<file path="src/rtl/qc_ldpc_pkg.sv">
// Shared types and constants for the QC-LDPC encoder front end.
// Holds the frame geometry, the circulant-size selector and the buffer state type,
// plus helpers that turn a circulant selector into a size or a keep mask.
package qc_ldpc_pkg;

    localparam int MAX_Z         = 81;
    localparam int NUM_INFO_BLKS = 20;

    typedef enum logic [1:0] {
        Z27  = 2'd0,
        Z54  = 2'd1,
        Z81  = 2'd2,
        ZRSV = 2'd3
    } z_sel_t;

    typedef enum logic [1:0] {
        EMPTY = 2'd0,
        FILL  = 2'd1,
        FULL  = 2'd2
    } buf_state_t;

    // The reserved selector falls back to the widest circulant.
    function automatic int z_of(input z_sel_t z);
        case (z)
            Z27:     return 27;
            Z54:     return 54;
            default: return 81;
        endcase
    endfunction

    // One bit per block position; bits at or above Z are cleared.
    function automatic logic [MAX_Z-1:0] z_mask(input z_sel_t z);
        logic [MAX_Z-1:0] m;
        for (int i = 0; i < MAX_Z; i++) begin
            m[i] = (i < z_of(z));
        end
        return m;
    endfunction

endpackage

</file>
<file path="src/rtl/qc_ldpc_frame_buf.sv">
// One frame buffer of the info loader: block storage, EMPTY/FILL/FULL state and
// the circulant selector captured on the first block of the frame.
module qc_ldpc_frame_buf
    import qc_ldpc_pkg::*;
(
    input  logic                             CLK,
    input  logic                             rst_n,
    input  logic                             wr_en,
    input  logic [4:0]                       wr_slot,
    input  logic [MAX_Z-1:0]                 wr_data,
    input  logic                             first_blk,
    input  logic                             last_blk,
    input  logic                             early_end,
    input  z_sel_t                           zsel_in,
    input  logic                             take,
    output buf_state_t                       state,
    output logic [MAX_Z*NUM_INFO_BLKS-1:0]   data,
    output z_sel_t                           z_sel
);

    logic [MAX_Z-1:0] slots [NUM_INFO_BLKS];

    // Store each written block and capture the circulant size on the first block.
    always_ff @(posedge CLK or negedge rst_n) begin
        if (!rst_n) begin
            for (int k = 0; k < NUM_INFO_BLKS; k++) begin
                slots[k] <= '0;
            end
            z_sel <= Z27;
        end else if (wr_en) begin
            slots[wr_slot] <= wr_data;
            if (first_blk) begin
                z_sel <= zsel_in;
            end
        end
    end

    // Buffer lifecycle; a write and a take never hit the same buffer in one cycle
    // because writes need a non-FULL buffer and takes need a FULL one.
    always_ff @(posedge CLK or negedge rst_n) begin
        if (!rst_n) begin
            state <= EMPTY;
        end else if (wr_en) begin
            if (last_blk) begin
                state <= FULL;
            end else if (early_end) begin
                state <= EMPTY;
            end else if (first_blk) begin
                state <= FILL;
            end
        end else if (take) begin
            state <= EMPTY;
        end
    end

    // Flatten the slots so block k sits at bits [k*MAX_Z +: MAX_Z].
    always_comb begin
        data = '0;
        for (int k = 0; k < NUM_INFO_BLKS; k++) begin
            data[k*MAX_Z +: MAX_Z] = slots[k];
        end
    end

endmodule

</file>
<file path="src/rtl/qc_ldpc_info_loader.sv">
// Info-block loader for the QC-LDPC encoder: assembles NUM_INFO_BLKS blocks into a
// frame and hands whole frames to the encoder.
// Build option QC_LDPC_LOADER_PINGPONG_EN: when defined, two buffers alternate so
// the next frame loads while the current one is consumed; otherwise one buffer.
module qc_ldpc_info_loader
    import qc_ldpc_pkg::*;
(
    input  logic                             CLK,
    input  logic                             rst_n,
    input  logic                             s_valid,
    output logic                             s_ready,
    input  logic [MAX_Z-1:0]                 s_data,
    input  logic                             s_last,
    input  logic [1:0]                       s_z_sel,
    output logic                             m_valid,
    input  logic                             m_ready,
    output logic [MAX_Z*NUM_INFO_BLKS-1:0]   m_data,
    output logic [1:0]                       m_z_sel,
    output logic                             err_len,
    output logic                             err_zsel
);

    localparam logic [4:0] LAST_BLK = 5'(NUM_INFO_BLKS - 1);

    logic [4:0]                       blk_cnt;
    logic                             beat;
    logic                             take;
    logic                             first_blk;
    logic                             final_blk;
    logic                             early_end;
    z_sel_t                           in_zsel;
    z_sel_t                           eff_zsel;
    z_sel_t                           wr_zsel;
    z_sel_t                           rd_zsel;
    buf_state_t                       wr_state;
    buf_state_t                       rd_state;
    logic [MAX_Z-1:0]                 blk_data;
    logic [MAX_Z*NUM_INFO_BLKS-1:0]   rd_data;

    assign s_ready   = (wr_state != FULL);
    assign m_valid   = (rd_state == FULL);
    assign beat      = s_valid && s_ready;
    assign take      = m_valid && m_ready;
    assign first_blk = (blk_cnt == 5'd0);
    assign final_blk = (blk_cnt == LAST_BLK);
    assign early_end = s_last && !final_blk;
    assign in_zsel   = (s_z_sel == 2'd3) ? Z81 : z_sel_t'(s_z_sel);
    assign eff_zsel  = first_blk ? in_zsel : wr_zsel;
    assign blk_data  = s_data & z_mask(eff_zsel);
    assign m_data    = rd_data;
    assign m_z_sel   = rd_zsel;

`ifdef QC_LDPC_LOADER_PINGPONG_EN
    logic                             wr_sel;
    logic                             rd_sel;
    buf_state_t                       state_a;
    buf_state_t                       state_b;
    z_sel_t                           zsel_a;
    z_sel_t                           zsel_b;
    logic [MAX_Z*NUM_INFO_BLKS-1:0]   data_a;
    logic [MAX_Z*NUM_INFO_BLKS-1:0]   data_b;

    qc_ldpc_frame_buf u_buf_a (
        .CLK       (CLK),
        .rst_n     (rst_n),
        .wr_en     (beat && !wr_sel),
        .wr_slot   (blk_cnt),
        .wr_data   (blk_data),
        .first_blk (first_blk),
        .last_blk  (final_blk),
        .early_end (early_end),
        .zsel_in   (in_zsel),
        .take      (take && !rd_sel),
        .state     (state_a),
        .data      (data_a),
        .z_sel     (zsel_a)
    );

    qc_ldpc_frame_buf u_buf_b (
        .CLK       (CLK),
        .rst_n     (rst_n),
        .wr_en     (beat && wr_sel),
        .wr_slot   (blk_cnt),
        .wr_data   (blk_data),
        .first_blk (first_blk),
        .last_blk  (final_blk),
        .early_end (early_end),
        .zsel_in   (in_zsel),
        .take      (take && rd_sel),
        .state     (state_b),
        .data      (data_b),
        .z_sel     (zsel_b)
    );

    assign wr_state = wr_sel ? state_b : state_a;
    assign wr_zsel  = wr_sel ? zsel_b  : zsel_a;
    assign rd_state = rd_sel ? state_b : state_a;
    assign rd_zsel  = rd_sel ? zsel_b  : zsel_a;
    assign rd_data  = rd_sel ? data_b  : data_a;

    // Writer moves on after a completed frame, reader after a consumed one,
    // which keeps frames leaving in the order they arrived.
    always_ff @(posedge CLK or negedge rst_n) begin
        if (!rst_n) begin
            wr_sel <= 1'b0;
            rd_sel <= 1'b0;
        end else begin
            if (beat && final_blk) begin
                wr_sel <= ~wr_sel;
            end
            if (take) begin
                rd_sel <= ~rd_sel;
            end
        end
    end
`else
    buf_state_t                       state_a;
    z_sel_t                           zsel_a;
    logic [MAX_Z*NUM_INFO_BLKS-1:0]   data_a;

    qc_ldpc_frame_buf u_buf_a (
        .CLK       (CLK),
        .rst_n     (rst_n),
        .wr_en     (beat),
        .wr_slot   (blk_cnt),
        .wr_data   (blk_data),
        .first_blk (first_blk),
        .last_blk  (final_blk),
        .early_end (early_end),
        .zsel_in   (in_zsel),
        .take      (take),
        .state     (state_a),
        .data      (data_a),
        .z_sel     (zsel_a)
    );

    assign wr_state = state_a;
    assign wr_zsel  = zsel_a;
    assign rd_state = state_a;
    assign rd_zsel  = zsel_a;
    assign rd_data  = data_a;
`endif

    // Slot counter plus registered error pulses for length and reserved-size faults.
    always_ff @(posedge CLK or negedge rst_n) begin
        if (!rst_n) begin
            blk_cnt  <= 5'd0;
            err_len  <= 1'b0;
            err_zsel <= 1'b0;
        end else begin
            err_len  <= beat && (final_blk ? !s_last : s_last);
            err_zsel <= beat && first_blk && (s_z_sel == 2'd3);
            if (beat) begin
                blk_cnt <= (final_blk || s_last) ? 5'd0 : blk_cnt + 5'd1;
            end
        end
    end

endmodule
</file>
<file path="config.mk">
export PLATFORM = ihp-sg13g2
export DESIGN_NAME = qc_ldpc_info_loader
export DESIGN_NICKNAME = d
export VERILOG_FILES = /design/src/rtl/qc_ldpc_pkg.sv /design/src/rtl/qc_ldpc_frame_buf.sv /design/src/rtl/qc_ldpc_info_loader.sv
export SDC_FILE = /design/constraint.sdc
export NUM_CORES = 2
export LEC_CHECK = 0
export ABC_AREA = 1
export ABC_CLOCK_PERIOD_IN_PS = 1610
export BUFFER_PORTS_ARGS = -buffer_cell sg13g2_buf_4
export CELL_PAD_IN_SITES_DETAIL_PLACEMENT = 1
export CELL_PAD_IN_SITES_GLOBAL_PLACEMENT = 2
export CORE_AREA = 18 18 720 513
export DETAILED_ROUTE_END_ITERATION = 7
export DIE_AREA = 0 0 738 531
export HOLD_SLACK_MARGIN = 0.03
export PLACE_DENSITY = 0.81
export SYNTH_ARGS = -nofsm -noshare
export SYNTH_HDL_FRONTEND = slang
export SYNTH_SLANG_ARGS = --single-unit
</file>
<file path="constraint.sdc">
create_clock -name CLK -period 1.61 [get_ports CLK]
set_input_delay 0.161 -clock CLK [delete_from_list [all_inputs] [get_ports CLK]]
set_output_delay 0.161 -clock CLK [all_outputs]
set_load 0.01 [all_outputs]
</file>
==> summary.md <==
| Metric | Value |
|---|---|
| Run status | finished, violations left |
| Failing checks | fanout limit |
| Worst EP arrival | 1.82 ns |
| Min-Delay Endpoint | u_buf_a.data[1147]$_DFFE_PN0P_ |
| GP Congestion | 0.635 |
| Share of the synthesized area in the top cell type | 0.665 |
| Core area | 345,000 µm² |
| Root buffer cell | buf_16 |
| Top-count cell post-synth | dfrbpq_1 |
| Total power draw | about 150 mW |
| Crit-path slowest cell | dfrbpq_1 |
| Fillers | about 22,000 |
| Cell taking the most area after synthesis | dfrbpq_1 |
| Worst-margin pin slew | about 0.67 ns |
| Sequential cell area | 79,900 µm² |
| H-tree depth | 5 |
| CTS clk-pin slew, worst paths | 0.03 ns |
| Final HPWL DP | about 380,000 µm |
| Setup Skew | 0.0217 ns |
| Port buffer count | 1,713 |
| Primary FF master, synth | dfrbpq_1 |
| Design area | between 150,000 and 200,000 µm² |
| Fin. max-slew vios | 0 |
| Residual DRC | 0 |
| WL Metal3 | 235,000 µm |
| Syn Nets | 6,243 |
| Die width | roughly 740 µm |
| WL final | 459,000 µm |
| Initial antenna violation count | 7 |
| Critical path cell sequence | inv_2 > nor2_2 > nor2b_2 > buf_8 > inv_8 > nor2_2 > buf_2 > nand2_2 > buf_2 > buf_1 > buf_2 > o21ai_1 |
| Synth area leaders | dfrbpq_1, nand2_1, a21oi_1, nor2_1, nand3_1 |
| Gr usage total | 0.145 |
| Area after DPL | 151,000 µm² |
| Setup WS post-layout | 0.0959 ns |
| Switching share of power | 0.254 |
| CTS Buf Count | 253 |
| Post-synthesis register bit count | 1,631 |
| Clock latency on the worst-skew pair | 0.45 ns |
| CTS Buffer Depth | 4 |
| Synth Area per Inst | between 15 and 20 µm² |
| Share of cells above drive strength 1 | 0.306 |
| Worst Reg-to-Reg Cells | 12 |
| Reg-to-reg setup timing slack | ~0.096 ns |
| DR WL Metal4 | about 9700 µm |
| Vias in the first global route | 60,800 |
| Crit path largest cell delay | ~0.18 ns |
| Hold WC Path Type | input pin to register |
| Worst setup path class | register to register |
| Setup Viol. Count Final | 0 |
| Sinks on Clock Net | approximately 1,600 |
| Synth cell types | 25 |
| Ys Warns | 1 |
| RSZ-0062 raised after global routing | true |
| Post-Syn Area | 120,000 µm² |
| Worst path bufs/invs | 7 |
| Final nets | 9,039 |
| Clock power share | 0.249 |
| Sequential cell area fraction in the yosys report | 0.665 |
| CP endpoint kind | register |
| CTS tree | done |
| Synth Instances | 6,155 |
| Fin crit share | 0.940 |
| Vias | 57,300 |
| Chip height | 531 µm |
| Fin. Hold Viols | 0 |
| Hold path cells | 3 |
| Global route overflow | 0 |
| Critical path's top delay family | buffers and inverters |
| Initial core utilization | 0.348 |
| Commonest cells in the synthesized netlist | dfrbpq_1, nand2_1, nor2_1, a21oi_1, nand3_1 |
| Metal2 wire length | between 200,000 and 250,000 µm |
| Max_slew headroom | 0.733 |
| Drt pass-1 iters | 5 |
| Drt initial violations | 3,467 |
| Ports | 1,714 |
| Critical Path Most Common Cell | buf_2 |
| Worst Hold Launch | s_data[13] |
| WP data required | 1.92 ns |
| Leakage | 11,900 nW |
| Worst flop-to-flop path startpoint | u_buf_a.state[1]$_DFFE_PN0P_ |
| Critical R2R Capture | u_buf_a.data[1221]$_DFFE_PN0P_ |
| Sequential Power Share | 0.518 |
| Post-route ant nets | 0 |
| Total net switching power | between 30 and 40 mW |
| Worst setup SP type | register |
| IR drop worst, VDD | 23.7 mV |
| Well Taps | 0 |
| Combinational share of power | 0.233 |
| Largest net degree at the start of global routing | 17 |
| Crit path max fanout | 7 |
| Final Util | 0.480 |
| First-pass GRT wire length | 615,000 µm |
| Post-layout min period | 1.51 ns |
| Area growth syn-to-layout | 37.8% |
| Pins over their fanout limit | 2 |
| Fmax | approximately 0.66 GHz |
| Multi-input gate area | 31,400 µm² |
| Cell Rows | 130 |
| Total of max-cap violations | 0 |
| Routed len/inst | roughly 51 µm |
| Power Internal | 110 mW |
| Die area | between 300,000 and 400,000 µm² |
| Post-Place Setup Slack | -0.214 ns |
| Vias per inst | ~6.4 |
| Power per cell area | 894 nW/µm² |
==> per-stage QoR <==
step           cells  TNS [ns]  hold WS (ns)
2_1_floorplan   6155         0         0.233
3_3_place_gp    8597    -0.874         0.281
3_5_place_dp    8602     -2.08         0.284
4_1_cts         8942         0        0.0499
5_1_grt         8962    -0.507        0.0613
6_report        8963         0         0.150
==> timing repair <==
action                                 in CTS  in global routing
setup endpoints to repair                  33                639
endpoints found under the hold margin     549                  0
gates resized for setup                     6                120
setup buffers                               2                 20
pin swaps                                   1                 11
hold buffers                               74                  0
==> cell type report <==
class                   count  area share
repair buffers           3121       0.252
flip-flops and latches   1631       0.483
clock inverters             1   0.0000329
diodes                      1   0.0000329
inverters                  65     0.00293
multi-input cells        3879       0.190
clock buffers             265      0.0726
==> sequential cells by signal, indices dropped and copies added (netlist names) <==
signal and flops:
u_buf_a.data 1620, blk_cnt 5, u_buf_a.state 2, u_buf_a.z_sel 2
err_len 1, err_zsel 1
==> cells by family (layout without fill, tap and decap cells) <==
family / after synthesis / count (layout) / synth area share
DFF: 1631 / 1631 / 0.665
xor gates and xnor gates: 1 / 1 / 0.000121
other: 0 / 1 / 0
buffers and inverters: 645 / 3452 / 0.0739
AOI/OAI and AO/OA: 1088 / 1088 / 0.0822
and+or+nand+nor: 2790 / 2790 / 0.179
==> worst max path at each step <==
stage / from / slack (ns) / endpoint / depth (start not counted)
floorplan: blk_cnt[1]$_DFFE_PN0P_ / 0.43 / u_buf_a.data[46]$_DFFE_PN0P_ / 12
global placement: s_z_sel[1] / -0.04 / u_buf_a.data[781]$_DFFE_PN0P_ / 12
detailed placement: blk_cnt[4]$_DFFE_PN0P_ / -0.21 / u_buf_a.data[1558]$_DFFE_PN0P_ / 12
CTS: u_buf_a.state[0]$_DFFE_PN0P_ / 0.003 / u_buf_a.data[1234]$_DFFE_PN0P_ / 12
global route: u_buf_a.state[0]$_DFFE_PN0P_ / -0.04 / u_buf_a.data[1283]$_DFFE_PN0P_ / 13
finish: u_buf_a.state[1]$_DFFE_PN0P_ / 0.1 / u_buf_a.data[1221]$_DFFE_PN0P_ / 12
==> power by group through the flow <==
stage          sequential [mW]  clock (mW)  combinational [mW]
3_3_place_gp              76.6           0                32.7
6_report                  76.7        36.8                34.5
3_5_place_dp              76.6           0                33.6
4_1_cts                   76.4        36.6                33.9
2_1_floorplan             75.8           0                10.6
5_1_grt                   77.3        38.0                36.5
==> metal layers <==
metal   global-route usage  share of wire  up-vias
Metal1                   -              -    27000
Metal2               0.305           0.46    29100
Metal3               0.270           0.51     1135
Metal4             0.00386          0.021       74
Metal5             0.00200         0.0052        -
==> worst register-to-register path, delay by kind of cell, from the launching register on <==
kind | cells | stage delay [ns]
AND/OR/NAND/NOR | 4 | 0.31
flip-flops | 1 | 0.18
AO/OA/AOI/OAI | 1 | 0.12
buffers and inverters | 7 | 0.76
==> cells in the final DEF, fill, tap and decap left out, types with 6 or more instances in the layout <==
master / synthesis / routed
buf_4: 192 / 1817
dfrbpq_1: 1631 / 1630
nand2_1: 1289 / 1285
nor2_1: 899 / 897
a21oi_1: 896 / 896
buf_1: 65 / 653
nand3_1: 546 / 546
buf_2: 185 / 319
buf_16: 10 / 282
buf_8: 128 / 241
o21ai_1: 190 / 190
dlygate4sd3_1: 0 / 74
inv_1: 42 / 42
nand2_2: 30 / 34
inv_4: 14 / 12
inv_2: 7 / 8
nor2_2: 6 / 8
nor2b_2: 1 / 7
nor3_2: 6 / 6
(Power assumes the default switching activity.)
